===== src/rtl/mem_access_unit_pkg.sv =====
// Shared encodings for the MEM-stage data-memory access unit.
package mem_access_pkg;

    localparam logic [1:0] SZ_BYTE = 2'b00;
    localparam logic [1:0] SZ_HALF = 2'b01;
    localparam logic [1:0] SZ_WORD = 2'b10;

    typedef enum logic [1:0] {
        IDLE   = 2'b00,
        ACCESS = 2'b01,
        WAIT   = 2'b10,
        WRITE  = 2'b11
    } state_t;

    // Size 2'b11 falls into the default arm and is handled as a word.
    function automatic logic is_misaligned(input logic [1:0] size, input logic [1:0] lane);
        case (size)
            SZ_BYTE: return 1'b0;
            SZ_HALF: return lane[0];
            default: return (lane != 2'b00);
        endcase
    endfunction

endpackage


===== src/rtl/mem_access_unit_if.sv =====
// Pipeline request/response handshake plus the data-memory bus.
// The unit uses the slave view; the surrounding pipeline/memory uses the master view.
interface mem_access_unit_if;

    logic        ReqValid;
    logic        ReqReady;
    logic        ReqWrite;
    logic [1:0]  ReqSize;
    logic        ReqSigned;
    logic [31:0] ReqAddr;
    logic [31:0] ReqWData;
    logic        RespValid;
    logic [31:0] RespData;
    logic        StoreDone;
    logic        AddrError;
    logic [31:0] MemAddress;
    logic [31:0] MemWriteData;
    logic        MemWrite;
    logic        MemRead;
    logic [31:0] MemReadData;

    modport slave (
        input  ReqValid, ReqWrite, ReqSize, ReqSigned, ReqAddr, ReqWData, MemReadData,
        output ReqReady, RespValid, RespData, StoreDone, AddrError,
               MemAddress, MemWriteData, MemWrite, MemRead
    );

    modport master (
        output ReqValid, ReqWrite, ReqSize, ReqSigned, ReqAddr, ReqWData, MemReadData,
        input  ReqReady, RespValid, RespData, StoreDone, AddrError,
               MemAddress, MemWriteData, MemWrite, MemRead
    );

endinterface


===== src/rtl/mem_access_unit_lane_align.sv =====
// Little-endian lane handling: extract and extend a load lane, or merge a
// store lane into the word just read from memory.
module mau_lane_align
    import mem_access_pkg::*;
(
    input  logic [31:0] rdata_i,
    input  logic [1:0]  lane_i,
    input  logic [1:0]  size_i,
    input  logic        signed_i,
    input  logic [31:0] wdata_i,
    output logic [31:0] load_o,
    output logic [31:0] merged_o
);

    logic [4:0]  byte_sh;
    logic [4:0]  half_sh;
    logic [7:0]  byte_sel;
    logic [15:0] half_sel;

    assign byte_sh = {lane_i, 3'b000};
    assign half_sh = {lane_i[1], 4'b0000};

    // Select the addressed lane and extend it to 32 bits.
    always_comb begin
        byte_sel = 8'(rdata_i >> byte_sh);
        half_sel = 16'(rdata_i >> half_sh);
        case (size_i)
            SZ_BYTE: load_o = signed_i ? {{24{byte_sel[7]}}, byte_sel} : {24'b0, byte_sel};
            SZ_HALF: load_o = signed_i ? {{16{half_sel[15]}}, half_sel} : {16'b0, half_sel};
            default: load_o = rdata_i;
        endcase
    end

    // Replace only the addressed lane; other lanes keep the read data.
    always_comb begin
        case (size_i)
            SZ_BYTE: merged_o = (rdata_i & ~(32'h0000_00FF << byte_sh))
                              | ({24'b0, wdata_i[7:0]} << byte_sh);
            SZ_HALF: merged_o = (rdata_i & ~(32'h0000_FFFF << half_sh))
                              | ({16'b0, wdata_i[15:0]} << half_sh);
            default: merged_o = wdata_i;
        endcase
    end

endmodule


===== src/rtl/mem_access_unit.sv =====
// MEM-stage initiator: one load/store at a time, alignment checks,
// read-modify-write for sub-word stores, extended load data.
module mem_access_unit
    import mem_access_pkg::*;
#(
    parameter int ADDR_W = 10
) (
    input  logic             Clk,
    input  logic             Reset_n,
    mem_access_unit_if.slave bus
);

    state_t            state_q;
    logic              ready_q;
    logic              resp_valid_q;
    logic [31:0]       resp_data_q;
    logic              store_done_q;
    logic              addr_err_q;
    logic              write_q;
    logic              signed_q;
    logic [1:0]        size_q;
    logic [ADDR_W+1:0] addr_q;
    logic [31:0]       wdata_q;
    logic [31:0]       merged_q;
    logic [31:0]       load_d;
    logic [31:0]       merged_d;
    logic [31:0]       word_addr;
    logic              word_store;
    logic              unused_addr_hi;

    // Bytes above the memory size wrap, so the high address bits are ignored.
    assign unused_addr_hi = ^bus.ReqAddr[31:ADDR_W+2];
    assign word_addr      = {{(32-ADDR_W){1'b0}}, addr_q[ADDR_W+1:2]};
    assign word_store     = write_q && size_q[1];

    mau_lane_align u_align (
        .rdata_i  (bus.MemReadData),
        .lane_i   (addr_q[1:0]),
        .size_i   (size_q),
        .signed_i (signed_q),
        .wdata_i  (wdata_q),
        .load_o   (load_d),
        .merged_o (merged_d)
    );

    assign bus.ReqReady  = ready_q;
    assign bus.RespValid = resp_valid_q;
    assign bus.RespData  = resp_data_q;
    assign bus.StoreDone = store_done_q;
    assign bus.AddrError = addr_err_q;

    // Request sequencing with registered handshake/response outputs.
    always_ff @(posedge Clk or negedge Reset_n) begin
        if (!Reset_n) begin
            state_q      <= IDLE;
            ready_q      <= 1'b1;
            resp_valid_q <= 1'b0;
            resp_data_q  <= '0;
            store_done_q <= 1'b0;
            addr_err_q   <= 1'b0;
            write_q      <= 1'b0;
            signed_q     <= 1'b0;
            size_q       <= '0;
            addr_q       <= '0;
            wdata_q      <= '0;
            merged_q     <= '0;
        end else begin
            resp_valid_q <= 1'b0;
            store_done_q <= 1'b0;
            addr_err_q   <= 1'b0;
            case (state_q)
                IDLE: begin
                    if (bus.ReqValid) begin
                        if (is_misaligned(bus.ReqSize, bus.ReqAddr[1:0])) begin
                            addr_err_q <= 1'b1;
                        end else begin
                            write_q  <= bus.ReqWrite;
                            signed_q <= bus.ReqSigned;
                            size_q   <= bus.ReqSize;
                            addr_q   <= bus.ReqAddr[ADDR_W+1:0];
                            wdata_q  <= bus.ReqWData;
                            ready_q  <= 1'b0;
                            state_q  <= ACCESS;
                        end
                    end
                end
                ACCESS: begin
                    if (word_store) begin
                        store_done_q <= 1'b1;
                        ready_q      <= 1'b1;
                        state_q      <= IDLE;
                    end else begin
                        state_q <= WAIT;
                    end
                end
                WAIT: begin
                    if (!write_q) begin
                        resp_data_q  <= load_d;
                        resp_valid_q <= 1'b1;
                        ready_q      <= 1'b1;
                        state_q      <= IDLE;
                    end else begin
                        merged_q <= merged_d;
                        state_q  <= WRITE;
                    end
                end
                WRITE: begin
                    store_done_q <= 1'b1;
                    ready_q      <= 1'b1;
                    state_q      <= IDLE;
                end
                default: begin
                    ready_q <= 1'b1;
                    state_q <= IDLE;
                end
            endcase
        end
    end

    // Memory bus decoded from state; everything is 0 in IDLE and during reset.
    always_comb begin
        bus.MemAddress   = '0;
        bus.MemWriteData = '0;
        bus.MemWrite     = 1'b0;
        bus.MemRead      = 1'b0;
        case (state_q)
            ACCESS: begin
                bus.MemAddress = word_addr;
                bus.MemRead    = 1'b1;
                if (word_store) begin
                    bus.MemWrite     = 1'b1;
                    bus.MemWriteData = wdata_q;
                end
            end
            WAIT: begin
                bus.MemAddress = word_addr;
            end
            WRITE: begin
                bus.MemAddress   = word_addr;
                bus.MemWrite     = 1'b1;
                bus.MemWriteData = merged_q;
            end
            default: ;
        endcase
    end

endmodule


===== src/flat_wrapper.sv =====
// flat-port wrapper written by rule: the top's interface ports become plain ports
module mem_access_unit_flat import mem_access_pkg::*;
#(
    parameter int ADDR_W = 10
)
  (Clk, Reset_n, bus_ReqValid, bus_ReqWrite, bus_ReqSize, bus_ReqSigned, bus_ReqAddr, bus_ReqWData, bus_MemReadData, bus_ReqReady, bus_RespValid, bus_RespData, bus_StoreDone, bus_AddrError, bus_MemAddress, bus_MemWriteData, bus_MemWrite, bus_MemRead);
  mem_access_unit_if bus_i ();
  input  logic Clk;
  input  logic Reset_n;
  input wire logic [$bits(bus_i.ReqValid)-1:0] bus_ReqValid;
  input wire logic [$bits(bus_i.ReqWrite)-1:0] bus_ReqWrite;
  input wire logic [$bits(bus_i.ReqSize)-1:0] bus_ReqSize;
  input wire logic [$bits(bus_i.ReqSigned)-1:0] bus_ReqSigned;
  input wire logic [$bits(bus_i.ReqAddr)-1:0] bus_ReqAddr;
  input wire logic [$bits(bus_i.ReqWData)-1:0] bus_ReqWData;
  input wire logic [$bits(bus_i.MemReadData)-1:0] bus_MemReadData;
  output wire logic [$bits(bus_i.ReqReady)-1:0] bus_ReqReady;
  output wire logic [$bits(bus_i.RespValid)-1:0] bus_RespValid;
  output wire logic [$bits(bus_i.RespData)-1:0] bus_RespData;
  output wire logic [$bits(bus_i.StoreDone)-1:0] bus_StoreDone;
  output wire logic [$bits(bus_i.AddrError)-1:0] bus_AddrError;
  output wire logic [$bits(bus_i.MemAddress)-1:0] bus_MemAddress;
  output wire logic [$bits(bus_i.MemWriteData)-1:0] bus_MemWriteData;
  output wire logic [$bits(bus_i.MemWrite)-1:0] bus_MemWrite;
  output wire logic [$bits(bus_i.MemRead)-1:0] bus_MemRead;
  assign bus_i.ReqValid = bus_ReqValid;
  assign bus_i.ReqWrite = bus_ReqWrite;
  assign bus_i.ReqSize = bus_ReqSize;
  assign bus_i.ReqSigned = bus_ReqSigned;
  assign bus_i.ReqAddr = bus_ReqAddr;
  assign bus_i.ReqWData = bus_ReqWData;
  assign bus_i.MemReadData = bus_MemReadData;
  assign bus_ReqReady = bus_i.ReqReady;
  assign bus_RespValid = bus_i.RespValid;
  assign bus_RespData = bus_i.RespData;
  assign bus_StoreDone = bus_i.StoreDone;
  assign bus_AddrError = bus_i.AddrError;
  assign bus_MemAddress = bus_i.MemAddress;
  assign bus_MemWriteData = bus_i.MemWriteData;
  assign bus_MemWrite = bus_i.MemWrite;
  assign bus_MemRead = bus_i.MemRead;
  mem_access_unit #(.ADDR_W(ADDR_W)) u_core (.Clk(Clk), .Reset_n(Reset_n), .bus(bus_i));
endmodule

===== config.mk =====
export PLATFORM = asap7
export DESIGN_NAME = mem_access_unit_flat
export DESIGN_NICKNAME = d
export VERILOG_FILES = /design/src/rtl/mem_access_unit_pkg.sv /design/src/rtl/mem_access_unit_if.sv /design/src/rtl/mem_access_unit_lane_align.sv /design/src/rtl/mem_access_unit.sv /design/src/flat_wrapper.sv
export SDC_FILE = /design/constraint.sdc
export NUM_CORES = 1
export LEC_CHECK = 0
export BUFFER_PORTS_ARGS = -buffer_cell BUFx4_ASAP7_75t_R
export CORE_MARGIN = 0.5
export CORE_UTILIZATION = 45
export CORNER = WC
export CTS_BUF_LIST = BUFx2_ASAP7_75t_R BUFx4_ASAP7_75t_R BUFx8_ASAP7_75t_R
export CTS_CLUSTER_DIAMETER = 15
export CTS_CLUSTER_SIZE = 20
export DETAILED_ROUTE_END_ITERATION = 12
export GPL_ROUTABILITY_DRIVEN = 0
export PLACE_DENSITY = 0.78
export RECOVER_POWER = 100
export SLEW_MARGIN = 20
export SYNTH_ARGS = -nofsm -noshare
export SYNTH_HDL_FRONTEND = slang
export SYNTH_SLANG_ARGS = --single-unit

===== constraint.sdc =====
# times in ps, capacitances in fF
create_clock -name Clk -period 660 [get_ports Clk]
set_input_delay 99 -clock Clk [delete_from_list [all_inputs] [get_ports Clk]]
set_output_delay 99 -clock Clk [all_outputs]
set_load 1 [all_outputs]

===== asap7_excerpts/config.mk =====
# From asap7/config.mk (excerpt)
# The design's config.mk overrides what is set with ?=.
export DONT_USE_CELLS          = *x1p*_ASAP7* *xp*_ASAP7*
export DONT_USE_CELLS          += SDF* ICG*
export IO_PLACER_H             ?= M4
export IO_PLACER_V             ?= M5
export MIN_ROUTING_LAYER       ?= M2
export MIN_CLK_ROUTING_LAYER   ?= M4
export MAX_ROUTING_LAYER       ?= M7

===== asap7_excerpts/tech.lef =====
# From asap7/lef/asap7_tech_1x_201209.lef (excerpt)
LAYER M2
  TYPE ROUTING ;
  DIRECTION HORIZONTAL ;
  WIDTH 0.018 ;
  PITCH 0.045 0.036 ;
END M2
LAYER M3
  TYPE ROUTING ;
  DIRECTION VERTICAL ;
  PITCH 0.036 ;
  WIDTH 0.018 ;
END M3
LAYER M4
  TYPE ROUTING ;
  DIRECTION HORIZONTAL ;
  PITCH 0.048 ;
  WIDTH 0.024 ;
END M4
LAYER M5
  TYPE ROUTING ;
  DIRECTION VERTICAL ;
  PITCH 0.048 ;
  WIDTH 0.024 ;
END M5
LAYER M6
  TYPE ROUTING ;
  DIRECTION HORIZONTAL ;
  PITCH 0.064 ;
  WIDTH 0.032 ;
END M6
LAYER M7
  TYPE ROUTING ;
  DIRECTION VERTICAL ;
  PITCH 0.064 ;
  WIDTH 0.032 ;
  TYPE ROUTING ;
  DIRECTION VERTICAL ;
END M7
# From asap7/lef/asap7sc7p5t_28_R_1x_220121a.lef (excerpt)
SITE asap7sc7p5t
  CLASS CORE ;
  SIZE 0.054 BY 0.270 ;
END asap7sc7p5t

===== asap7_excerpts/setRC.tcl =====
# From asap7/setRC.tcl (excerpt)
# kohm/um and fF/um, for estimates until the routed wires are extracted.
set_layer_rc -layer M2 -resistance 4.62311E-02 -capacitance 1.84542E-01
set_layer_rc -layer M3 -resistance 3.63251E-02 -capacitance 1.53955E-01
set_layer_rc -layer M4 -resistance 2.03083E-02 -capacitance 1.89434E-01
set_layer_rc -layer M5 -resistance 1.93005E-02 -capacitance 1.71593E-01
set_layer_rc -layer M6 -resistance 1.18619E-02 -capacitance 1.76146E-01
set_layer_rc -layer M7 -resistance 1.25311E-02 -capacitance 1.47030E-01
set_wire_rc -signal -resistance 3.23151E-02 -capacitance 1.73323E-01
set_wire_rc -clock -resistance 5.13971E-02 -capacitance 1.44549E-01

===== asap7_excerpts/cells.lib =====
/* Excerpt of the cell library that the flow read, with its values unchanged. Cells: for some kinds
   of gate, the type with the most total area after synthesis (run 1). It also covers part of the
   worst setup path after layout (run 1). Some of that path's arcs have their delay table, with only
   the index points near the path's slews and loads. Where several tables fit an arc's edges, the
   slowest sets its delay; tables that set no delay on this path are left out. The other tables are
   samples, cut to their first index points. Units and nominal conditions, the same in each file,
   are given once. Everything else is left out. */
/* asap7/lib/NLDM/asap7sc7p5t_AO_RVT_SS_nldm_211120.lib.gz */
library (asap7sc7p5t_AO_RVT_SS_nldm_211120) {
  delay_model : table_lookup;
  capacitive_load_unit (1,ff);
  leakage_power_unit : "1pW";
  time_unit : "1ps";
  voltage_unit : "1V";
  nom_temperature : 100;
  nom_voltage : 0.63;
  operating_conditions (PVT_0P63V_100C) {
    process : 1;
    temperature : 100;
    voltage : 0.63;
  }
  cell (AO21x1_ASAP7_75t_R) {
    area : 0.08748;
    leakage_power () {
      value : 1595.57;
    }
    pin (Y) {
      direction : output;
      function : "(A1 * A2) + (B)";
    }
    pin (A1) {
      direction : input;
      capacitance : 0.514506;
      rise_capacitance : 0.514506;
      fall_capacitance : 0.50706;
    }
    pin (A2) {
      direction : input;
      capacitance : 0.528252;
      rise_capacitance : 0.528014;
      fall_capacitance : 0.528252;
    }
    pin (B) {
      direction : input;
      capacitance : 0.529141;
      rise_capacitance : 0.525341;
      fall_capacitance : 0.529141;
    }
  }
}
/* asap7/lib/NLDM/asap7sc7p5t_INVBUF_RVT_SS_nldm_220122.lib.gz */
library (asap7sc7p5t_INVBUF_RVT_SS_nldm_211120) {
  lu_table_template (delay_template_7x7_x1) {
    variable_1 : input_net_transition;
    variable_2 : total_output_net_capacitance;
  }
  cell (BUFx4_ASAP7_75t_R) {
    area : 0.10206;
    pin (Y) {
      direction : output;
      function : "A";
      timing () {
        related_pin : "A";
        timing_sense : positive_unate;
        timing_type : combinational;
        cell_rise (delay_template_7x7_x1) {
          index_1 ("40, 80");
          index_2 ("2.88, 5.76, 11.52");
          values ( \
            "46.5593, 52.5005, 62.7893", \
            "59.8078, 65.8752, 76.1721" \
          );
        }
      }
    }
    pin (A) {
      direction : input;
      capacitance : 0.511385;
      rise_capacitance : 0.511385;
      fall_capacitance : 0.510635;
    }
  }
  cell (INVx1_ASAP7_75t_R) {
    area : 0.04374;
    pin (Y) {
      direction : output;
      function : "!A";
      timing () {
        related_pin : "A";
        timing_sense : negative_unate;
        timing_type : combinational;
        cell_fall (delay_template_7x7_x1) {
          index_1 ("80, 160");
          index_2 ("0.72, 1.44");
          values ( \
            "24.2246, 32.2549", \
            "32.7812, 43.8698" \
          );
        }
      }
    }
    pin (A) {
      direction : input;
      capacitance : 0.578766;
      rise_capacitance : 0.578766;
      fall_capacitance : 0.578112;
    }
  }
}
/* asap7/lib/NLDM/asap7sc7p5t_OA_RVT_SS_nldm_211120.lib.gz */
library (asap7sc7p5t_OA_RVT_SS_nldm_211120) {
  lu_table_template (delay_template_7x7_x1) {
    variable_1 : input_net_transition;
    variable_2 : total_output_net_capacitance;
  }
  cell (OAI22x1_ASAP7_75t_R) {
    area : 0.1458;
    leakage_power () {
      value : 2409.13;
    }
    pin (Y) {
      direction : output;
      function : "(!A1 * !A2) + (!B1 * !B2)";
      timing () {
        related_pin : "A2";
        timing_sense : negative_unate;
        timing_type : combinational;
        when : "(!A1 * B1 * !B2)";
        cell_rise (delay_template_7x7_x1) {
          index_1 ("80, 160");
          index_2 ("0.72, 1.44");
          values ( \
            "31.8935, 39.5058", \
            "41.1291, 50.7767" \
          );
        }
      }
    }
    pin (A1) {
      direction : input;
      capacitance : 0.986373;
      rise_capacitance : 0.978498;
      fall_capacitance : 0.986373;
    }
    pin (A2) {
      direction : input;
      capacitance : 1.12479;
      rise_capacitance : 1.12479;
      fall_capacitance : 1.12278;
    }
    pin (B1) {
      direction : input;
      capacitance : 0.900174;
      rise_capacitance : 0.900174;
      fall_capacitance : 0.897666;
    }
    pin (B2) {
      direction : input;
      capacitance : 1.03847;
      rise_capacitance : 1.03847;
      fall_capacitance : 1.02743;
    }
  }
}
/* asap7/lib/NLDM/asap7sc7p5t_SEQ_RVT_SS_nldm_220123.lib */
library (asap7sc7p5t_SEQ_RVT_SS_nldm_220123) {
  lu_table_template (delay_template_7x7) {
    variable_1 : input_net_transition;
    variable_2 : total_output_net_capacitance;
  }
  power_lut_template (passive_power_template_7x1) {
    variable_1 : input_transition_time;
  }
  cell (DFFASRHQNx1_ASAP7_75t_R) {
    area : 0.37908;
    leakage_power () {
      value : 4004.39;
    }
    pin (QN) {
      direction : output;
      function : "IQN";
      timing () {
        related_pin : "CLK";
        timing_sense : non_unate;
        timing_type : rising_edge;
        cell_rise (delay_template_7x7) {
          index_1 ("20, 40");
          index_2 ("2.88, 5.76");
          values ( \
            "102.605, 124.919", \
            "109.524, 131.846" \
          );
        }
      }
    }
    pin (CLK) {
      direction : input;
      capacitance : 0.433982;
      rise_capacitance : 0.433982;
      fall_capacitance : 0.433396;
      internal_power () {
        when : "(!D * !RESETN * !SETN * !QN)";
        rise_power (passive_power_template_7x1) {
          index_1 ("5, 10, 20");
          values ( \
            "0.212268, 0.210696, 0.208206" \
          );
        }
      }
    }
    pin (D) {
      direction : input;
      capacitance : 0.527811;
      rise_capacitance : 0.527811;
      fall_capacitance : 0.521693;
    }
    pin (RESETN) {
      direction : input;
      capacitance : 0.704025;
      rise_capacitance : 0.704025;
      fall_capacitance : 0.701066;
    }
    pin (SETN) {
      direction : input;
      capacitance : 1.02641;
      rise_capacitance : 1.02641;
      fall_capacitance : 1.0259;
    }
    ff (IQN,IQNN) {
      clear : "!SETN";
      clocked_on : "CLK";
      next_state : "!D";
      preset : "!RESETN";
    }
  }
}
/* asap7/lib/NLDM/asap7sc7p5t_SIMPLE_RVT_SS_nldm_211120.lib.gz */
library (asap7sc7p5t_SIMPLE_RVT_SS_nldm_211120) {
  lu_table_template (delay_template_7x7_x1) {
    variable_1 : input_net_transition;
    variable_2 : total_output_net_capacitance;
  }
  cell (OR4x1_ASAP7_75t_R) {
    area : 0.10206;
    pin (Y) {
      direction : output;
      function : "(A) + (B) + (C) + (D)";
      timing () {
        related_pin : "D";
        timing_sense : positive_unate;
        timing_type : combinational;
        cell_fall (delay_template_7x7_x1) {
          index_1 ("20, 40");
          index_2 ("0.72, 1.44");
          values ( \
            "59.705, 66.0229", \
            "62.8918, 69.2171" \
          );
        }
      }
    }
    pin (A) {
      direction : input;
      capacitance : 0.553988;
      rise_capacitance : 0.553988;
      fall_capacitance : 0.55117;
    }
    pin (B) {
      direction : input;
      capacitance : 0.50988;
      rise_capacitance : 0.503481;
      fall_capacitance : 0.50988;
    }
    pin (C) {
      direction : input;
      capacitance : 0.505853;
      rise_capacitance : 0.497947;
      fall_capacitance : 0.505853;
    }
    pin (D) {
      direction : input;
      capacitance : 0.524946;
      rise_capacitance : 0.515291;
      fall_capacitance : 0.524946;
    }
  }
}

==> Use of the excerpt's cells after synthesis (run 1) <==
{ "synth_cells_by_type": {"columns": ["lib_cell", "count", "total_area_um2"], "rows": [
  ["DFFASRHQNx1", 118, 44.731],
  ["AO21x1", 79, 6.911],
  ["OAI22x1", 33, 4.811],
  ["INVx1", 74, 3.237],
  ["OR4x1", 2, 0.204],
  ["other types (31)", 392, 42.165],
  ["total", 698, 102.060]
]} }

==> Slew, load and delay along the final worst setup path (run 1) <==
Extracted parasitics: loads include the wires, and delays are computed at the effective capacitance, not at the whole load.
{ "layout_path_start": {"path_kind": "register to output", "launch_clock_arrival_ps": 114.7} }
{ "layout_arcs": {"columns": ["lib_cell", "arc", "edges", "input_wire_delay_ps", "input_transition_ps", "fanout", "load_cap_fF", "cell_delay_ps"], "rows": [
  ["DFFASRHQNx1", "CLK to QN", "rise to rise", 0.0, 22.5, 8, 5.31, 122.1],
  ["INVx1", "A to Y", "rise to fall", 0.5, 97.7, 2, 1.20, 31.9],
  ["OR4x1", "D to Y", "fall to fall", 0.0, 34.3, 1, 0.64, 61.3],
  ["BUFx5", "A to Y", "fall to fall", 0.0, 22.7, 33, 43.07, 66.4],
  ["OAI22x1", "A2 to Y", "fall to rise", 30.7, 143.8, 1, 1.27, 46.3],
  ["BUFx4", "A to Y", "rise to rise", 0.2, 62.2, 1, 1.12, 50.2]
]} }
{ "layout_path_end": {"arrival_time_ps": 524.5, "required_time_ps": 561.0, "path_slack_ps": 36.5} }

==> results of run 1 <==
==> worst paths after layout <==
| kind | to | startpoint | slack (ps) |
|---|---|---|---|
| max in group asynchronous | u_core.bus.RespData[4] | Reset_n | 316 |
| min in group asynchronous | u_core.wdata_q[10] | Reset_n | 25 |
| setup / recovery | bus_MemWriteData[6] | u_core.state_q[1] | 36 |
| hold / removal | u_core.addr_q[6] | bus_ReqAddr[6] | 23 |
| hold reg to reg | u_core.bus.RespData[14] | u_core.bus.RespData[14] | 85 |
| setup reg to reg | u_core.wdata_q[27] | u_core.state_q[1] | 93 |
==> Yosys cell counts, types with 2 or more instances <==
cell and n:
DFFASRHQNx1 118, AO21x1 79, INVx1 74, BUFx2 59, NOR2x1 39, NAND2x1 38
OA21x2 35, OAI22x1 33, AND2x2 29, OR3x1 27, OA211x2 26, AOI22x1 25
BUFx3 17, OA22x2 16, OA31x2 16, AND3x1 12, AOI221x1 9, AO222x2 7
AO32x1 7, BUFx6f 6, OAI21x1 4, OR2x2 4, AOI21x1 3, AOI211x1 2
OR4x1 2
==> metrics by stage <==
stage	hold slack (ps)	power [uW]	cells	setup WS, ps
final	23.47	982.9	1076	36.49
after global routing	15.49	1015	1076	20.90
after CTS	22.68	981.2	1071	48.64
after detailed placement	84.23	834.5	1041	161.4
after global placement	83.21	829.1	1041	169.7
after floorplan	56.16	723.6	836	226.3
==> routing by layer <==
layer,vias up,global-route usage [%],routed length [um]
M7,-,0,0
M6,0,0,0
M5,2,4.435,128
M4,158,2.836,280
M3,691,22.79,1217
M2,4259,27.33,858
M1,2809,-,-
==> cells in the final DEF, fill, tap and decap left out, types with 2 or more instances in the layout <==
master,Yosys,final
AOI21x1,3,3
AO32x1,7,7
AO222x2,7,7
OAI22x1,33,33
NOR2x1,39,39
OA21x2,35,35
BUFx5,0,2
AOI221x1,9,9
AND3x1,12,12
AO21x1,79,80
AOI22x1,25,25
INVx3,0,2
TIELOx1,1,22
INVx4,0,3
BUFx2,59,18
INVx2,1,5
OA211x2,26,26
OR4x1,2,2
BUFx8,0,19
TIEHIx1,1,118
DFFASRHQNx1,118,118
INVx1,74,74
OR3x1,27,27
OA22x2,16,16
NAND2x1,38,38
OR2x2,4,4
AOI211x1,2,2
AND2x2,29,29
BUFx4,0,162
OAI21x1,4,4
OA31x2,16,16
==> cells by family after synthesis <==
logic type | after synthesis | share of synthesized area (%)
compound gates | 267 | 32.96
buf+inv | 157 | 9.757
flops | 118 | 43.83
other cells | 2 | 0.08571
simple gates | 154 | 13.37
==> sequential cells by signal, indices dropped and copies added, names as in the netlist <==
name / cells
u_core.bus.RespValid: 1
u_core.addr_q: 12
u_core.bus.ReqReady: 1
u_core.bus.StoreDone: 1
u_core.bus.RespData: 32
u_core.wdata_q: 32
u_core.state_q: 2
u_core.size_q: 2
u_core.write_q: 1
u_core.bus.AddrError: 1
u_core.merged_q: 32
u_core.signed_q: 1
==> area by class of cell <==
cell class	count	area (um^2)
repair buffers	182	18.14
flip-flops and latches	118	44.73
well taps	110	3.208
tie cells	140	6.124
clock buffers	21	3.499
fillers	1180	96.02
multi-input cells	421	47.27
inverters	75	3.295
clock inverters	9	0.6415
==> power groups by stage <==
stage	Sequential [uW]	Combinational [uW]	Clock (uW)
2_1_floorplan	353	371	0
3_3_place_gp	371	458	0
3_5_place_dp	371	463	0
4_1_cts	369	464	148
5_1_grt	375	487	153
6_report	370	466	147
==> impl_metrics.tcl, run 1 <==
set metrics [dict create \
    status "finished clean" \
    arrival_ps 525 \
    power_frac_comb_pct 47.4 \
    pwr-share-clk_pct 15.0 \
    finalNetCount 1058 \
    synth_flop_cell "DFFASRHQNx1" \
    yosys-top-cells-area "DFFASRHQNx1, AO21x1, OAI22x1" \
    ant_nets 0 \
    worst_setup_path_start_kind "flop" \
    drt_first_pass_iters 4 \
    crit_chain "INVx1, OR4x1, BUFx5, OAI22x1, BUFx4" \
    cts_made_buffers 17 \
    drv_slew 0 \
    setup_viol 0 \
    syn_inst 698 \
    grt-ovfl-total 0 \
    design.core.area_um2 222.9 \
    avgSynthCellArea_um2 0.1462 \
    yosysTopAreaCell "DFFASRHQNx1" \
    holdPathStages 2 \
    drive_gt1_share_pct 36.13 \
    rsz0062_at_grt "no" \
    cts_tree "done" \
    ys_ff_latch 118 \
    grt_max_degree 76 \
    clockRootBuffer "BUFx4" \
    maxCapViolations 0 \
    ys_types 36 \
    clock_sinks 118 \
    cp_max_fo 33 \
    worst_pin_slew_ps 294.1 \
    ff2ff_path_depth 5 \
    post_cts_resized 0 \
    p_leak_uw 1.333 \
    die_area_um2 257.9 \
    drt_iter0_markers 239 \
    clk_latency_ps 115 \
    period_needed_ps 623.5 \
    final_cell_area_um2 126.9 \
    clock_path_buffers 2 \
    netSwitchingFraction_pct 37.46 \
    synth_area_um2 102.1 \
    num_rows 55 \
    criticalPathCategory "flop to output pin" \
    start_util_pct 45.78 \
    hp-class "input pin to flop" \
    die_w_um 16.06 \
    power_frac_seq_pct 37.6 \
    cp_slowest_cell "DFFASRHQNx1" \
    postCtsHoldBufs 0 \
    max_slew_margin_pct 8.088 \
    grt_usage_pct 11.65 \
    syn2layout_area_growth_pct 24.34 \
    viasPerCell 7.360 \
    ios 205 \
    ir_drop_mv 2.723 \
    yosysWarnings 1 \
    worstSetupEndpointType "output pin" \
    fin_util_pct 56.93 \
    min_period_over_period_pct 94.47 \
    drc 0 \
    yosysSeqAreaShare_pct 43.83 \
    wl_per_cell_um 2.309 \
    grt_pass1_wl_um 3795 \
    io_buffers 162 \
    die_y_um 16.06 \
    grt_pass1_vias 7196 \
    crit_required_ps 561 \
    routed_wl_um 2485 \
    timing.setup.tns_ps 0 \
    hpwl_um 1853 \
    synthArstFlopShare_pct 100.0 \
    p_switching_uw 368.2 \
    h-tree-depth 4 \
    cp.depth 5 \
    dpl-instance-area_um2 122.6 \
    cts_setup_buffers 0 \
    p_int_uw 613.3 \
    max_freq_mhz 1604 \
    yosysTopAreaCellShare_pct 43.83 \
    vias 7919 \
    cellPowerDensity_mw_per_mm2 7745 \
    clkSlewWorstSetupHoldPaths_ps 23 \
    diodes 0 \
    finalClockSkew_ps 7.942 \
    slowest_delay_ps 122 \
    worst-path-buf-inv 3 \
    path_delay_family "buffers and inverters" \
    hold_viol 0 \
]
Power figures use the tool's default switching activity.
==> run 2: changes to the inputs <==
- PLACE_DENSITY: 0.78 -> 0.7
==> impl_metrics.tcl, run 2 (synthesis gave the netlist of run 1 again) <==
set metrics [dict create \
    status "finished with violations" \
    violations "slew limit" \
    hold_viol 0 \
    worstSetupEndpointType "output pin" \
    hp-class "input pin to flop" \
    start_util_pct 45.78 \
    hpwl_um 1868 \
    routed_wl_um 2492 \
    finalPower_uw 988.8 \
    final_cell_area_um2 127.1 \
    cp_max_fo 12 \
    h-tree-depth 4 \
    max_freq_mhz 1594 \
    die_y_um 16.06 \
    dpl-instance-area_um2 123.2 \
    grt_pass1_wl_um 3796 \
    nFillCells 1272 \
    cellPowerDensity_mw_per_mm2 7778 \
    cts_made_buffers 17 \
    drive_gt1_share_pct 36.53 \
    clkSlewWorstSetupHoldPaths_ps 24 \
    placed_cells 1047 \
    cts_tree "done" \
    clockRootBuffer "BUFx4" \
    criticalPathCategory "flop to output pin" \
    clock_path_buffers 2 \
    worst-path-buf-inv 2 \
    cp_slowest_cell "DFFASRHQNx1" \
    syn2layout_area_growth_pct 24.56 \
    num_rows 55 \
    ant_nets 0 \
    max_slew_margin_pct -32.74 \
    crit_required_ps 561 \
    io_buffers 162 \
    viasPerCell 7.259 \
    arrival_ps 528 \
    grt_pass1_vias 7123 \
    drv_slew 158 \
    grt_max_degree 51 \
    min_period_over_period_pct 95.05 \
    crit_chain "OR4x2, BUFx2, OAI22x1, BUFx4" \
    timing.setup.tns_ps 0 \
    finalClockSkew_ps 7.249 \
    drt_first_pass_iters 4 \
    finalNetCount 1060 \
    wirelength_m2_um 882 \
    setup_viol 0 \
    slowest_delay_ps 129 \
    dr_wl_m3_um 1228 \
    ff2ff_setup_slack_ps 54 \
    die_area_um2 257.9 \
    layout.cells.non_filler 1079 \
    worst_pin_slew_ps 424.8 \
    grt_usage_pct 11.69 \
    route.m4.wl_um 277 \
    rsz0062_at_grt "no" \
    hold_slack_ps 26.22 \
    path_delay_family "flip-flops" \
    vias 7833 \
    die_w_um 16.06 \
    period_needed_ps 627.3 \
    drc 0 \
    drt_iter0_markers 229 \
    wl_per_cell_um 2.310 \
    clock_sinks 118 \
    diodes 0 \
    ios 205 \
    grt-ovfl-total 0 \
    worst_setup_path_start_kind "flop" \
    final_cell_mix "BUFx4, DFFASRHQNx1, TIEHIx1" \
    clk_latency_ps 114 \
    p_leak_uw 1.338 \
    design.core.area_um2 222.9 \
    final_common_cell "BUFx4" \
    ir_drop_mv 2.230 \
    highest-signal-layer "M5" \
    maxCapViolations 0 \
    cts_setup_buffers 0 \
]
==> run 2: cell types whose count changed in the layout (fill, tap and decap cells not counted), sizes merged <==
cell,previous run,this run
BUF,203,206
==> run 2: worst paths after layout <==
check	start	end	cells after the start
worst min-delay path	bus_ReqAddr[3]	u_core.addr_q[3]	2
worst max register to register	u_core.state_q[0]	u_core.bus.RespData[18]	5
max in group asynchronous	Reset_n	u_core.bus.RespData[2]	3
min in group asynchronous	Reset_n	u_core.addr_q[4]	2
worst min register to register	u_core.bus.RespData[14]	u_core.bus.RespData[14]	1
worst max-delay path	u_core.state_q[0]	bus_MemWriteData[27]	4
==> run 2: timing repair <==
action,in CTS,in global routing
endpoints found under the hold margin,0,6
setup endpoints to repair,0,11
resized for setup,0,1
hold buffers,0,1
==> run 2: where the power goes <==
group	switching [uW]	internal, uW	leakage, uW
registers	77.3	290	0.292
logic	226	243	0.969
clock network	64.2	86.8	0.0771
total	368	620	1.34
==> run 2: area by class of cell <==
| type | count | area (um^2) | share of cell area, % |
|---|---|---|---|
| clock buffer | 22 | 3.674 | 2.890 |
| clock inverter | 9 | 0.6124 | 0.4817 |
| inverter | 75 | 3.295 | 2.592 |
| multi-input combinational | 421 | 47.30 | 37.21 |
| sequential | 118 | 44.73 | 35.19 |
| tap | 110 | 3.208 | 2.523 |
| tie | 140 | 6.124 | 4.817 |
| timing repair buffer | 184 | 18.18 | 14.30 |
==> run 2: per-layer routing <==
metal,vias up,track usage (%)
M5,0,3.889
M7,-,0
M2,4279,27.59
M1,2814,-
M6,0,0
M4,132,3.288
M3,608,22.83
==> run 2: per-stage QoR <==
step           utilization (%)  setup slack [ps]
2_1_floorplan                -             226.3
4_1_cts                  57.19             9.710
6_report                 57.02             32.66
3_3_place_gp             55.26             134.8
3_5_place_dp             55.26             135.3
5_1_grt                  57.02             13.31
==> run 2: worst reg2reg max path: stages, from the launching register on <==
cell and delay [ps]:
DFFASRHQNx1 124, INVx1 39, OR3x1 57, BUFx2 112, INVx1 168, OA22x2 75
==> run 3: changes to the inputs <==
--- a/config.mk
+++ b/config.mk
@@ -18,3 +18,3 @@
 export RECOVER_POWER = 100
-export SLEW_MARGIN = 20
+export SLEW_MARGIN = 30
 export SYNTH_ARGS = -nofsm -noshare
==> constraint.sdc (replaced) <==
# times in ps, capacitances in fF
create_clock -name Clk -period 660 [get_ports Clk]
set_input_delay 33 -clock Clk [delete_from_list [all_inputs] [get_ports Clk]]
set_output_delay 33 -clock Clk [all_outputs]
set_load 1 [all_outputs]
==> impl_metrics.tcl, run 3 (synthesis gave the netlist of run 1 again) <==
set metrics [dict create \
    status "finished with violations" \
    violations "slew limit" \
    drive_gt1_share_pct 44.15 \
    cellPowerDensity_mw_per_mm2 7366 \
    die_area_um2 257.9 \
    drc 0 \
    start_util_pct 45.78 \
    num_rows 55 \
    max_freq_mhz 1674 \
    final_cell_mix "BUFx4, BUFx2, DFFASRHQNx1, TIEHIx1, AO21x1" \
    design.core.area_um2 222.9 \
    wl_per_cell_um 2.175 \
    io_buffers 162 \
    cts_made_buffers 17 \
    ant_nets 0 \
    hold_start "bus_MemReadData[27]" \
    criticalPathCategory "flop to output pin" \
    critPathLaunch "u_core.state_q[1]" \
    h-tree-depth 4 \
    ios 205 \
    drt_iter0_markers 232 \
    period_needed_ps 597.4 \
    syn2layout_area_growth_pct 34.23 \
    finalNetCount 1193 \
    die_y_um 16.06 \
    clock_path_buffers 2 \
    grt_usage_pct 12.33 \
    drv_slew 186 \
    grt_pass1_vias 7821 \
    hpwl_um 1861 \
    worst_pin_slew_ps 454.8 \
    worst_setup_path_start_kind "flop" \
    arrival_ps 564 \
    viasPerCell 7.004 \
    crit_required_ps 627 \
    cts_tree "done" \
    hold_slack_ps 5.526 \
    setup_viol 0 \
    max_slew_margin_pct -42.14 \
    clockRootBuffer "BUFx4" \
    diodes 0 \
    clk_latency_ps 116 \
    die_w_um 16.06 \
    cts_setup_buffers 0 \
    nFillCells 1266 \
    rsz0062_at_grt "no" \
    pre_cts_ws_ps 174.2 \
    p_leak_uw 1.478 \
    clkSlewWorstSetupHoldPaths_ps 25 \
    reg2reg_from "u_core.state_q[0]" \
    grt-ovfl-total 0 \
    hp-class "input pin to flop" \
    worstSetupEndpointType "output pin" \
    cp_max_fo 13 \
    drt_first_pass_iters 4 \
    finalClockSkew_ps 8.399 \
    fin_ws_ps 62.62 \
    vias 8496 \
    routed_wl_um 2638 \
    hold_viol 0 \
    maxCapViolations 0 \
    final_common_cell "BUFx4" \
    ir_drop_mv 2.485 \
    grt_max_degree 67 \
    grt_pass1_wl_um 4060 \
    postCtsHoldBufs 132 \
    min_period_over_period_pct 90.51 \
    timing.setup.tns_ps 0 \
    clock_sinks 118 \
]
[run 3: changes by cell type in the layout (fill, tap and decap cells not counted), sizes merged]
cell  previous run  this run
BUF            206       339
INV             84        85
[run 3: critical path, cell delays in order (launching register included)]
cell and delay, ps:
DFFASRHQNx1 124, INVx1 33, OR4x1 62, BUFx2 73, BUFx12 74, OAI22x1 27, BUFx4 50
[run 3: power by group]
| part | switching (uW) | internal, uW | leakage, uW |
|---|---|---|---|
| Combinational | 231 | 258 | 1.11 |
| Sequential | 78.8 | 290 | 0.292 |
| Clock | 65.7 | 84.0 | 0.0747 |
[run 3: per-stage QoR]
stage / instances / power (uW) / utilization, % / instance area (um^2)
after floorplan: 836 / 723.6 / - / 108.1
final: 1213 / 1009 / 61.45 / 137.0
after global routing: 1213 / 1042 / 61.45 / 137.0
after CTS: 1208 / 1006 / 61.48 / 137.1
after global placement: 1042 / 832.0 / 55.04 / 122.7
after detailed placement: 1044 / 836.0 / 55.23 / 123.1
[run 3: final timing paths]
kind,endpoint,slack (ps),cells past startpoint
min in group asynchronous,u_core.bus.ReqReady,26,6
max reg2reg,u_core.wdata_q[8],64,5
min,u_core.bus.RespData[27],6,3
min reg2reg,u_core.bus.ReqReady,87,1
max,bus_MemWriteData[1],63,6
max in group asynchronous,u_core.bus.RespData[1],406,6
[run 3: layer usage]
layer | vias to the layer above | routed length [um] | track usage (%) | share of wire, %
M7 | - | 0 | 0 | 0
M6 | 0 | 0 | 0 | 0
M5 | 0 | 100 | 3.342 | 3.8
M4 | 136 | 266 | 3.047 | 10
M3 | 616 | 1324 | 24.70 | 50
M2 | 4663 | 946 | 29.42 | 36
M1 | 3081 | - | - | -
[run 3: cell type report]
| class | instances | area [um^2] | area share, % |
|---|---|---|---|
| Multi-Input combinational cell | 421 | 47.27 | 34.50 |
| Sequential cell | 118 | 44.73 | 32.65 |
| Timing Repair Buffer | 317 | 28.14 | 20.54 |
| Tie cell | 140 | 6.124 | 4.470 |
| Clock buffer | 22 | 3.572 | 2.607 |
| Inverter | 75 | 3.310 | 2.416 |
| Tap cell | 110 | 3.208 | 2.341 |
| Clock inverter | 10 | 0.6415 | 0.4683 |
